[src/rtl/tron_move_scheduler.sv]
// Movement-tick controller for the two-player light-cycle game: steps both heads once per tick,
// checks walls, head-on contact and trails via the shared trail-memory port, then plots the new heads.
`timescale 1ns/1ps
module tron_move_scheduler #(
    parameter int TICK_DIV = 1666666,
    parameter int X_MAX    = 159,
    parameter int Y_MAX    = 119,
    parameter int P1_X0    = 20,
    parameter int P1_Y0    = 60,
    parameter int P2_X0    = 140,
    parameter int P2_Y0    = 60
) (
    input  logic       CLOCK_50,
    input  logic       reset,
    input  logic       start,
    input  logic [1:0] dir1,
    input  logic [1:0] dir2,
    output logic       rd_req,
    output logic [7:0] rd_x,
    output logic [6:0] rd_y,
    input  logic       rd_valid,
    input  logic       rd_data,
    output logic       plot,
    output logic [7:0] plot_x,
    output logic [6:0] plot_y,
    output logic [2:0] plot_colour,
    output logic [7:0] x1,
    output logic [6:0] y1,
    output logic [7:0] x2,
    output logic [6:0] y2,
    output logic [1:0] crash,
    output logic       game_over,
    output logic       busy,
    output logic [3:0] fsm_state
);
    typedef enum logic [3:0] {
        IDLE, INIT1, INIT2, WAIT_TICK, STEP, CHECK1, CHECK2, RESOLVE, PLOT1, PLOT2, OVER
    } state_t;

    localparam int TICK_W = (TICK_DIV > 1) ? $clog2(TICK_DIV) : 1;
    localparam logic [TICK_W-1:0] TICK_LAST = TICK_W'(TICK_DIV - 1);
    localparam logic signed [8:0] X_LIM = 9'(X_MAX);
    localparam logic signed [7:0] Y_LIM = 8'(Y_MAX);

    state_t state, state_next;
    logic [TICK_W-1:0] tick_cnt;
    logic [1:0] heading1, heading2;
    logic [1:0] new_h1, new_h2;
    logic signed [8:0] cx1, cx2, cx1_q, cx2_q;
    logic signed [7:0] cy1, cy2, cy1_q, cy2_q;
    logic wall1, wall2, same;

    // A request that exactly reverses the current heading differs only in bit 1.
    function automatic logic [1:0] pick_heading(input logic [1:0] cur, input logic [1:0] req);
        return (req == (cur ^ 2'b10)) ? cur : req;
    endfunction

    function automatic logic signed [8:0] step_x(input logic [7:0] x, input logic [1:0] h);
        logic signed [8:0] v;
        v = $signed({1'b0, x});
        if (h == 2'b01)      v = v + 9'sd1;
        else if (h == 2'b11) v = v - 9'sd1;
        return v;
    endfunction

    function automatic logic signed [7:0] step_y(input logic [6:0] y, input logic [1:0] h);
        logic signed [7:0] v;
        v = $signed({1'b0, y});
        if (h == 2'b00)      v = v + 8'sd1;
        else if (h == 2'b10) v = v - 8'sd1;
        return v;
    endfunction

    always_comb begin
        new_h1 = pick_heading(heading1, dir1);
        new_h2 = pick_heading(heading2, dir2);
        cx1    = step_x(x1, new_h1);
        cy1    = step_y(y1, new_h1);
        cx2    = step_x(x2, new_h2);
        cy2    = step_y(y2, new_h2);
        wall1  = cx1[8] | (cx1 > X_LIM) | cy1[7] | (cy1 > Y_LIM);
        wall2  = cx2[8] | (cx2 > X_LIM) | cy2[7] | (cy2 > Y_LIM);
        same   = (cx1 == cx2) && (cy1 == cy2);
    end

    always_ff @(posedge CLOCK_50) begin
        if (reset) state <= IDLE;
        else       state <= state_next;
    end

    always_comb begin
        state_next = state;
        case (state)
            IDLE:      if (start) state_next = INIT1;
            INIT1:     state_next = INIT2;
            INIT2:     state_next = WAIT_TICK;
            WAIT_TICK: if (tick_cnt == TICK_LAST) state_next = STEP;
            STEP:      state_next = CHECK1;
            CHECK1:    if (crash[0] || (rd_req && rd_valid)) state_next = CHECK2;
            CHECK2:    if (crash[1] || (rd_req && rd_valid)) state_next = RESOLVE;
            RESOLVE:   state_next = (crash != 2'b00) ? OVER : PLOT1;
            PLOT1:     state_next = PLOT2;
            PLOT2:     state_next = WAIT_TICK;
            OVER:      state_next = OVER;
            default:   state_next = IDLE;
        endcase
    end

    // Read handshake: rd_req rises in the first cycle of a CHECK state, holds a stable
    // address until rd_valid is sampled high, then drops on that same edge.
    always_ff @(posedge CLOCK_50) begin
        if (reset) begin
            tick_cnt    <= '0;
            heading1    <= 2'b01;
            heading2    <= 2'b11;
            x1          <= 8'(P1_X0);
            y1          <= 7'(P1_Y0);
            x2          <= 8'(P2_X0);
            y2          <= 7'(P2_Y0);
            cx1_q       <= '0;
            cy1_q       <= '0;
            cx2_q       <= '0;
            cy2_q       <= '0;
            crash       <= 2'b00;
            rd_req      <= 1'b0;
            rd_x        <= '0;
            rd_y        <= '0;
            plot        <= 1'b0;
            plot_x      <= '0;
            plot_y      <= '0;
            plot_colour <= '0;
            game_over   <= 1'b0;
            busy        <= 1'b0;
        end else begin
            tick_cnt <= (state == WAIT_TICK && tick_cnt != TICK_LAST) ? tick_cnt + 1'b1 : '0;
            case (state)
                STEP: begin
                    heading1 <= new_h1;
                    heading2 <= new_h2;
                    cx1_q    <= cx1;
                    cy1_q    <= cy1;
                    cx2_q    <= cx2;
                    cy2_q    <= cy2;
                    crash    <= {wall2 | same, wall1 | same};
                end
                CHECK1: if (!crash[0]) begin
                    if (!rd_req) begin
                        rd_req <= 1'b1;
                        rd_x   <= cx1_q[7:0];
                        rd_y   <= cy1_q[6:0];
                    end else if (rd_valid) begin
                        rd_req   <= 1'b0;
                        crash[0] <= rd_data;
                    end
                end
                CHECK2: if (!crash[1]) begin
                    if (!rd_req) begin
                        rd_req <= 1'b1;
                        rd_x   <= cx2_q[7:0];
                        rd_y   <= cy2_q[6:0];
                    end else if (rd_valid) begin
                        rd_req   <= 1'b0;
                        crash[1] <= rd_data;
                    end
                end
                RESOLVE: if (crash == 2'b00) begin
                    x1 <= cx1_q[7:0];
                    y1 <= cy1_q[6:0];
                    x2 <= cx2_q[7:0];
                    y2 <= cy2_q[6:0];
                end
                default: ;
            endcase

            plot <= 1'b0;
            case (state_next)
                INIT1: begin
                    plot <= 1'b1; plot_x <= 8'(P1_X0); plot_y <= 7'(P1_Y0); plot_colour <= 3'b100;
                end
                INIT2: begin
                    plot <= 1'b1; plot_x <= 8'(P2_X0); plot_y <= 7'(P2_Y0); plot_colour <= 3'b001;
                end
                PLOT1: begin
                    plot <= 1'b1; plot_x <= cx1_q[7:0]; plot_y <= cy1_q[6:0]; plot_colour <= 3'b100;
                end
                PLOT2: begin
                    plot <= 1'b1; plot_x <= cx2_q[7:0]; plot_y <= cy2_q[6:0]; plot_colour <= 3'b001;
                end
                default: ;
            endcase
            game_over <= (state_next == OVER);
            busy      <= !(state_next == IDLE || state_next == WAIT_TICK || state_next == OVER);
        end
    end

    assign fsm_state = state;
endmodule
[config.mk]
export PLATFORM = ihp-sg13g2
export DESIGN_NAME = tron_move_scheduler
export DESIGN_NICKNAME = d
export VERILOG_FILES = /design/src/rtl/tron_move_scheduler.sv
export SDC_FILE = /design/constraint.sdc
export NUM_CORES = 1
export LEC_CHECK = 0
export BUFFER_PORTS_ARGS = -buffer_cell sg13g2_buf_2
export CORE_MARGIN = 35
export CORE_UTILIZATION = 45
export CTS_CLUSTER_DIAMETER = 60
export DETAILED_ROUTE_END_ITERATION = 7
export PLACE_DENSITY_LB_ADDON = 0.25
export SLEW_MARGIN = 20
export SYNTH_ARGS = -nofsm -noshare
export SYNTH_HDL_FRONTEND = slang
export SYNTH_SLANG_ARGS = --single-unit
export TNS_END_PERCENT = 10
[constraint.sdc]
create_clock -name CLOCK_50 -period 2.7 [get_ports CLOCK_50]
set_input_delay 0.54 -clock CLOCK_50 [delete_from_list [all_inputs] [get_ports CLOCK_50]]
set_output_delay 0.54 -clock CLOCK_50 [all_outputs]
set_load 0.05 [all_outputs]
Yosys cells after proc, flatten, opt, wreduce, memory -nomap -nowiden
Cells that the tools add are included.

Bits in registers: 128. Latch bits: 0. Bits in writable memories: 0. Memory bits (read-only): 0. Input port bits: 9. Output and inout bits: 73. Logic and storage cells: 149. Memories kept: 0.

Add/subtract/negate cells: 9. Multiply operators: 0. Divide/modulo/power cells: 0. $lt $le $gt $ge: 4. Equal/unequal tests: 32. Shift-type cells: 0. Mux-type cells: 41. Bitwise gates (word level): 11. Reduce and logical (&&, ||, !) cells: 29.

Operator list (count): two-way mux 8 bit (8); one-hot mux 4 bit (10 select lines) (1); two-way mux 9 bit (4); one-hot mux 8 bit (4 select lines) (1); two-way mux 7 bit (4); == test 4 bit, second input constant (6); adder 21 x 1 -> 21 bit, second input constant (1); == test 21 bit, second input constant (1); != test 21 bit, second input constant (1); one-hot mux 7 bit (3 select lines) (1); adder 8 x 1 -> 9 bit, second input constant (2); > comparator 9 bit, second input constant (2); subtractor 8 x 1 -> 9 bit, second input constant (2); adder 7 x 1 -> 8 bit, second input constant (2); == test 4 x 2 -> 1 bit, second input constant (4); == test 4 x 3 -> 1 bit, second input constant (4); > comparator 8 bit, second input constant (2); two-way mux 4 bit (4); one-hot mux 8 bit (2 select lines) (1); subtractor 7 x 1 -> 8 bit, second input constant (2); one-hot mux 7 bit (2 select lines) (1); nonzero test 2 bit (5); OR reduction 2 bit (5); == test 9 bit (1); other kinds (23) (61).

Depth between registers and ports, before layout
Gate-level depths: netlist (run 1).

Word-level depth: 12. Gate-level depth with buffers: 12. Depth with buffers taken out: 8.

Least setup slack after synthesis (run 1)
Ideal clock, no wire load.

Path kind: input to register. Start: input port dir2[0]. End: register crash[1]. Library setup time: 138 ps. Data arrival time: 1775 ps. Data required time: 2562 ps. Path slack: 787 ps. Cell stages on the path: 9. Buffers on the path: 1. Cell sequence: xor2_1 > mux2_1 > buf_8 > mux2_1 > xor2_1 > xnor2_1 > nand4_1 > or4_1 > a221oi_1.

Word-level cells in the longest chain between the ends: 11. Elaborated cells between the ends (all ways): 20. Those cells by class: order compare (2); eq/ne (6); mux (6); bitwise (4); reduce/logical (2).

Ends and longest elaborated chain: start, declared (RTL line 17) `input logic [1:0] dir2,`; == test 2 bit (RTL line 55) `return (req == (cur ^ 2'b10)) ? cur : req;`; two-way mux 2 bit * (RTL line 55); == test 2 bit (RTL line 62) `else if (h == 2'b11) v = v - 9'sd1;`; two-way mux 9 bit (RTL line 62); two-way mux 9 bit (RTL line 61) `if (h == 2'b01) v = v + 9'sd1;`; > comparator 9 bit (RTL line 82) `wall2 = cx2[8] | (cx2 > X_LIM) | cy2[7] | (cy2 > Y_LIM);`; bitwise OR 1 bit (3 in series) (RTL line 82); bitwise OR 1 bit * (RTL line 144) `crash <= {wall2 | same, wall1 | same};`; one-hot mux 1 bit (2 select lines) * (RTL line 136) `case (state)`; end signal, assigned (RTL line 144); end signal, assigned (RTL line 163) `crash[1] <= rd_data;`; end, declared (RTL line 31) `output logic [1:0] crash,`.

Every way passes the cells marked *; elsewhere a longest branch is shown, timed or not. A chain may end at the register's enable or synchronous reset.

Worst setup path in the final report (run 1)
Start: register x2[0]. End: register crash[1].

Word-level cells in the longest chain between the ends: 9. Elaborated cells between the ends (all ways): 12. Those cells by class: add/sub (2); order compare (1); eq/ne (1); mux (3); bitwise (4); reduce/logical (1).

Ends and longest elaborated chain: start, declared (RTL line 29) `output logic [7:0] x2,`; start signal, assigned (RTL line 118) `x2 <= 8'(P2_X0);`; start signal, assigned (RTL line 169) `x2 <= cx2_q[7:0];`; subtractor 8 x 1 -> 9 bit (RTL line 62); two-way mux 9 bit (RTL line 62); two-way mux 9 bit * (RTL line 61); > comparator 9 bit (RTL line 82); bitwise OR 1 bit (3 in series) (RTL line 82); bitwise OR 1 bit * (RTL line 144); one-hot mux 1 bit (2 select lines) * (RTL line 136).

Marks and branches as above.

==> out/metrics.csv, run 1 <==
metric,value,unit
outcome,"complete, but fails checks",
violations,max-fanout violations,
clk_pin_slew,0.02,ns
root_buffer,buf_8,
worst_pin_slew,0.598,ns
power,5.30,mW
pre_cts_ws,0.499,ns
fillers,1710,
synth.distinct_cells,37,
antenna_found_initial,0,
cts_setup_buffers,0,
critical_path_class,reg2reg,
overflow,0,
syn-cell-area,13800,sq um
setup_violations,0,
cts_resized,0,
r2r_start,x2[0],
cts_sinks,127,
yosysWarnings,1,
fin_setup_tns,0,ns
drt_iter0_markers,320,
cts_tree,done,
clock_path_buffers,3,
io_pins,82,
critPathMaxFanout,8,
powerDensity,319,nW/um^2
final_cell_count_no_fill,1148,
die_area,60200,sq um
p_leak,902,nW
yosysSeqAreaShare,0.450,
core,29800,sq um
fmax,0.493,GHz
post-route-drc-count,0,
gp_congestion,0.510,
grt_pass1_wl,48200,microns
min_period_over_period,0.751,
fp.dieH,245,microns
cts_hold_buffers,0,
hold_violations,0,
first_global_vias,6877,
port-buffer-count,80,
nNetsFinal,1158,
required,2.92,ns
row_count,45,
dpl.hpwl,24500,microns
wl_per_cell,26.9,microns
setup_slack,0.672,ns
startpoint,x2[0],
period_needed,2.03,ns
clk_latency,0.37,ns
synth-seq-cells,127,
routed-via-count,6615,
ctsHtreeMaxLevel,5,
drv_fanout,1,
drtPass1Iterations,5,
endpoint_kind,flop,
drtAntennaViolNets,0,
crit_end,crash[1],
finalClockSkew,0.0111,ns
start_util,0.464,
num_tap_cells,0,
cap_violations,0,
vias_per_cell,5.76,
grt_max_degree,17,
n_antenna_cell,0,
grtUsageTotal,0.0683,
rrSetupSlack,0.67,ns
min-delay-path-class,reg2reg,
drt-total-wl,30900,microns
rr_worst_depth,9,
fin_util,0.558,
peakVddDrop,5.74,mV
r2r_end,crash[1],
dpl.cell_count,1098,
cts_buffers,49,
drive_above_1_share,0.122,
layout_commonest_cell,nand2_1,
cp-start-kind,flop,
timing.slew.headroom,0.762,
syn-instance-count,905,
syn_area_per_cell,15.3,sq um
die_w,245,microns
area_delta_synth_final,20.1,%
worstPathArrival,2.25,ns
ys.flop_type,dfrbpq_1,
drv_slew,0,
rsz0062_at_grt,false,
final_cell_mix,"nand2_1, dfrbpq_1, tiehi",
## routing by layer
metal | global-route usage | wire length [microns] | up-vias
Metal1 | - | - | 3510
Metal2 | 0.167 | 16100 | 2998
Metal3 | 0.112 | 14000 | 107
Metal4 | 0.000492 | 864 | 0
Metal5 | 0 | 0 | -
## stage by stage
step                hold WS, ns  instance area (sq um)
floorplan                 0.283                  14800
global placement          0.291                  15100
detailed placement        0.295                  15100
global route              0.322                  16600
CTS                       0.302                  16600
finish                    0.300                  16600
## synthesized netlist by cell type (14+ instances only)
library cell,instances,area share
xnor2_1,28,0.029
buf_1,38,0.020
nand2_1,129,0.068
a21oi_1,71,0.047
nor2_1,113,0.059
o21ai_1,39,0.026
mux2_1,31,0.041
and2_1,31,0.020
nor3_1,39,0.026
buf_2,24,0.016
dfrbpq_1,127,0.45
inv_1,25,0.0098
xor2_1,31,0.033
nand3_1,40,0.026
nand2b_1,14,0.0092
nand4_1,14,0.011
## kinds of logic after synthesis
family	synth area share
AND/OR/NAND/NOR	0.281
AO/OA/AOI/OAI	0.0945
flip-flops	0.450
buffers and inverters	0.0711
XOR/XNOR	0.0619
multiplexers	0.0406
other	0.00105
## final cells by class
class / instances / area, sq um / share of cell area
inverter: 25 / 136 / 0.00819
sequential: 127 / 6220 / 0.374
tie: 128 / 929 / 0.0559
multi-input combinational: 672 / 6620 / 0.398
clock inverter: 1 / 5.44 / 0.000327
timing repair buffer: 146 / 1210 / 0.0727
clock buffer: 49 / 1500 / 0.0905
## worst min-delay path by stage
stage,depth (start not counted),end,slack (ns),from
6_report,2,plot_x[2],0.30,plot_x[2]
3_3_place_gp,2,plot_x[2],0.29,plot_x[2]
3_5_place_dp,2,plot_colour[0],0.30,plot_colour[0]
5_1_grt,2,rd_y[2],0.32,rd_y[2]
2_1_floorplan,2,cy2_q[0],0.28,cy2_q[0]
4_1_cts,2,plot_x[2],0.30,plot_x[2]
## power breakdown
group,internal [mW],switching (mW),total [mW]
Combinational,0.0781,0.185,0.263
Sequential,2.56,0.0139,2.57
Clock,1.75,0.712,2.47
## critical path, cell delays in order, from the launching register on
cell	delay, ns
dfrbpq_1	0.20
buf_1	0.21
nand3_1	0.22
or4_1	0.26
mux2_1	0.14
xnor2_1	0.20
xor2_1	0.15
nand4_1	0.13
or4_1	0.24
a221oi_1	0.14
## flip-flops by register name (all words and copies together), names as in the netlist, 4 cells and up
| name | flops |
|---|---|
| cx2_q | 8 |
| y1 | 7 |
| cy2_q | 7 |
| x1 | 8 |
| rd_y | 7 |
| cy1_q | 7 |
| fsm_state | 4 |
| rd_x | 8 |
| tick_cnt | 21 |
| plot_y | 7 |
| x2 | 8 |
| cx1_q | 8 |
| y2 | 7 |
| plot_x | 8 |
No activity file was read; power rests on OpenSTA's default activity.
==> inputs of run 2 (changes only) <==
==> constraint.sdc (replaced) <==
create_clock -name CLOCK_50 -period 2.1 [get_ports CLOCK_50]
set_input_delay 0.42 -clock CLOCK_50 [delete_from_list [all_inputs] [get_ports CLOCK_50]]
set_output_delay 0.42 -clock CLOCK_50 [all_outputs]
set_load 0.05 [all_outputs]
==> out/metrics.csv, run 2 (same netlist as run 1, synthesis figures left out) <==
metric,value,unit
outcome,"complete, but fails checks",
violations,max-fanout violations,
fp.dieH,245,microns
drv_slew,0,
timing.slew.headroom,0.834,
antenna_found_initial,0,
gp_congestion,0.512,
area_delta_synth_final,21.6,%
drtPass1Iterations,4,
ctsHtreeMaxLevel,5,
cpMaxStageDelayCell,or4_1,
r2r_end,crash[1],
layout_commonest_cell,nand2_1,
cts_resized,0,
top_register,tick_cnt,
nNetsFinal,1178,
fmax,0.542,GHz
start_util,0.464,
required,2.32,ns
setup_violations,0,
drive_above_1_share,0.124,
setup_slack,0.256,ns
drt_iter0_markers,294,
cpMostUsedCell,or4_1,
core,29800,sq um
port-buffer-count,80,
fillers,1652,
post-route-cell-area,16800,sq um
p_leak,899,nW
peakVddDrop,11.3,mV
first_global_vias,6840,
clock_path_buffers,3,
cts_setup_buffers,0,
crit_end,crash[1],
rr_worst_depth,8,
cp_cell_sequence,nand3_1 -> or4_1 -> mux2_1 -> xnor2_1 -> xor2_1 -> nand4_1 -> or4_1 -> a221oi_1,
min-delay-path-class,in2reg,
overflow,0,
min_period_over_period,0.878,
powerDensity,404,nW/um^2
wl_per_cell,25.9,microns
fin_setup_tns,0,ns
dpl.hpwl,24700,microns
final_cell_mix,"nand2_1, dfrbpq_1, tiehi",
rrSetupSlack,0.26,ns
clk_pin_slew,0.02,ns
drv_fanout,1,
startpoint,x2[0],
endpoint_kind,flop,
grtUsageTotal,0.0669,
die_area,60200,sq um
power,6.79,mW
cts_hold_buffers,0,
critPathMaxFanout,5,
period_needed,1.84,ns
worst_pin_slew,0.416,ns
root_buffer,buf_8,
crit_buf_inv,0,
num_tap_cells,0,
cp_slowest_stage_delay,0.26,ns
worstPathArrival,2.06,ns
io_pins,82,
path_delay_family,simple AND/OR/NAND/NOR gates,
routed-via-count,6709,
grt_max_degree,17,
grt_pass1_wl,47000,microns
rsz0062_at_grt,false,
r2r_start,x2[0],
drtAntennaViolNets,0,
final_cell_count_no_fill,1168,
cts_tree,done,
die_w,245,microns
placed_cell_area,15300,sq um
clk_latency,0.38,ns
cp-start-kind,flop,
cts_buffers,49,
dpl.cell_count,1118,
cts_sinks,127,
path_depth,8,
hold_violations,0,
cap_violations,0,
vias_per_cell,5.74,
row_count,45,
post-route-drc-count,0,
pre_cts_ws,0.0729,ns
largest_reg_flops,21,
finalClockSkew,0.0236,ns
drt-total-wl,30300,microns
n_antenna_cell,0,
critical_path_class,reg2reg,
-- run 2: through the flow --
stage,hold slack [ns],utilization
final,0.249,0.565
after floorplan,0.283,-
after CTS,0.228,0.565
after global routing,0.217,0.565
after detailed placement,0.296,0.514
after global placement,0.292,0.514
-- run 2: how the worst min path moves through the flow --
stage / cells after the start / endpoint / start / slack [ns]
2_1_floorplan: 2 / cy2_q[0] / cy2_q[0] / 0.28
3_3_place_gp: 2 / plot_x[2] / plot_x[2] / 0.29
3_5_place_dp: 2 / plot_x[2] / plot_x[2] / 0.30
4_1_cts: 2 / fsm_state[1] / reset / 0.23
5_1_grt: 2 / plot_colour[2] / reset / 0.22
6_report: 2 / fsm_state[1] / reset / 0.25
-- run 2: area by class of cell --
type | count | area, sq um | area share
clock buffers | 49 | 1500 | 0.0894
clock inverters | 1 | 5.44 | 0.000323
inverters | 25 | 136 | 0.00809
multi-input cells | 672 | 6620 | 0.393
flip-flops and latches | 127 | 6220 | 0.370
tie cells | 128 | 929 | 0.0552
repair buffers | 166 | 1410 | 0.0839
-- run 2: per-layer routing --
| layer | GRT usage | up-vias | part of all wire | routed length (microns) |
|---|---|---|---|---|
| Metal1 | - | 3551 | - | - |
| Metal2 | 0.160 | 3048 | 0.52 | 15900 |
| Metal3 | 0.112 | 110 | 0.46 | 13900 |
| Metal4 | 0 | 0 | 0.018 | 549 |
| Metal5 | 0 | - | 0 | 0 |
-- run 2: power breakdown --
| group | switching (mW) | internal, mW | total, mW |
|---|---|---|---|
| combinational | 0.243 | 0.105 | 0.347 |
| sequential | 0.0139 | 3.29 | 3.30 |
| clock | 0.887 | 2.26 | 3.14 |
-- run 2: worst register-to-register path, stage by stage (launching register included) --
cell      delay [ns]
dfrbpq_1        0.25
nand3_1         0.22
or4_1           0.26
mux2_1          0.13
xnor2_1         0.18
xor2_1          0.15
nand4_1         0.13
or4_1           0.25
a221oi_1        0.14
==> inputs of run 3 (changes only) <==
--- a/config.mk
+++ b/config.mk
@@ -10,7 +10,8 @@
 export CORE_UTILIZATION = 45
 export CTS_CLUSTER_DIAMETER = 60
 export DETAILED_ROUTE_END_ITERATION = 7
-export PLACE_DENSITY_LB_ADDON = 0.25
+export PLACE_DENSITY = 0.72
+export RECOVER_POWER = 100
 export SLEW_MARGIN = 20
 export SYNTH_ARGS = -nofsm -noshare
 export SYNTH_HDL_FRONTEND = slang
==> out/metrics.csv, run 3 (same netlist as run 1, synthesis figures left out) <==
metric,value,unit
outcome,"complete, but fails checks",
violations,max-fanout violations,
clock_path_buffers,3,
cts_setup_buffers,0,
period_needed,1.85,ns
use_metal3,0.112,
largest_reg_flops,21,
drtAntennaViolNets,0,
min_period_over_period,0.883,
gp_congestion,0.518,
area_delta_synth_final,20.2,%
cts_tree,done,
wl_metal3,14200,microns
finalClockSkew,0.0186,ns
cts_buffers,49,
drtPass1Iterations,4,
cap_violations,0,
drt_iter0_markers,322,
whs_endpoint,plot_colour[2],
n_antenna_cell,0,
drv_slew,0,
wirelength_metal2,15800,microns
drt-total-wl,30800,microns
overflow,0,
ctsHtreeMaxLevel,5,
vias_per_cell,5.79,
setup_violations,0,
wl_per_cell,26.4,microns
critical_path_class,reg2reg,
peakVddDrop,9.05,mV
grtUsageTotal,0.0667,
drive_above_1_share,0.0592,
clk_latency,0.37,ns
endpoint_kind,flop,
r2r_end,crash[1],
top_register,tick_cnt,
first_global_vias,6781,
nNetsFinal,1176,
die_area,60200,sq um
fmax,0.539,GHz
r2r_start,x2[1],
hold_start,reset,
fillers,1686,
grt_pass1_wl,46900,microns
hold_violations,0,
rr_worst_depth,8,
wl_metal4,798,microns
fin_setup_tns,0,ns
timing.slew.headroom,0.840,
layout_commonest_cell,buf_1,
rsz0062_at_grt,false,
rrSetupSlack,0.25,ns
core,29800,sq um
critPathMaxFanout,7,
cp-start-kind,flop,
cts_sinks,127,
worstPathArrival,2.06,ns
min_path_cells,2,
start_util,0.464,
worst_pin_slew,0.401,ns
antenna_found_initial,0,
grt-busiest-layer,Metal2,
pre_cts_ws,0.0637,ns
min-delay-path-class,in2reg,
powerDensity,409,nW/um^2
dpl.hpwl,24600,microns
num_tap_cells,0,
grt_max_degree,17,
root_buffer,buf_8,
die_w,245,microns
p_leak,901,nW
cts_hold_buffers,0,
gr-usage-metal2,0.159,
setup_slack,0.245,ns
grtUsagemetal4,0.000351,
post-route-drc-count,0,
port-buffer-count,80,
cts_resized,0,
fp.dieH,245,microns
clk_pin_slew,0.02,ns
final_cell_mix,"buf_1, nand2_1, dfrbpq_1, tiehi, nor2_1",
row_count,45,
io_pins,82,
drv_fanout,1,
routed-via-count,6754,
required,2.31,ns
-- run 3: cell types whose count changed in the layout (fill, tap and decap cells not counted) --
cell	change
buf_4	-1
buf_2	-72
nor2_2	-1
buf_8	-2
nor2_1	+1
buf_1	+73
-- run 3: worst max-delay path by stage --
stage	from	endpoint
finish	x2[1]	crash[1]
global placement	dir2[0]	crash[1]
floorplan	x2[1]	crash[1]
CTS	x2[1]	crash[1]
global route	tick_cnt[0]	x1[1]
detailed placement	dir2[0]	crash[1]
-- run 3: worst max-delay path, stage by stage, from the launching register on --
cell and delay (ns):
dfrbpq_1 0.26, nand3_1 0.22, or4_1 0.26, mux2_1 0.13
xnor2_1 0.18, xor2_1 0.15, nand4_1 0.12, or4_1 0.24
a221oi_1 0.15
-- run 3: area by class of cell --
cell class	instances	area, sq um	share of cell area
Clock inverter	1	5.44	0.000327
Inverter	25	136	0.00818
Multi-Input combinational cell	672	6620	0.398
Clock buffer	49	1500	0.0904
Timing Repair Buffer	164	1230	0.0737
Sequential cell	127	6220	0.374
Tie cell	128	929	0.0558
-- run 3: where the power goes --
part | switching (mW) | internal, mW
clock | 0.901 | 2.25
sequential | 0.0152 | 3.29
combinational | 0.242 | 0.0966
total | 1.16 | 5.64
-- run 3: metal layers --
layer	part of all wire	vias to the layer above
Metal1	-	3541
Metal2	0.51	3081
Metal3	0.46	132
Metal4	0.026	0
Metal5	0	-
-- run 3: per-stage QoR --
stage	power, mW	instance area (sq um)	cells	hold slack, ns	utilization
2_1_floorplan	3.58	14800	1031	0.283	-
3_3_place_gp	3.67	15300	1116	0.293	0.513
3_5_place_dp	3.67	15300	1116	0.296	0.513
5_1_grt	6.99	16600	1166	0.204	0.558
4_1_cts	6.84	16800	1166	0.226	0.564
6_report	6.80	16600	1166	0.255	0.558
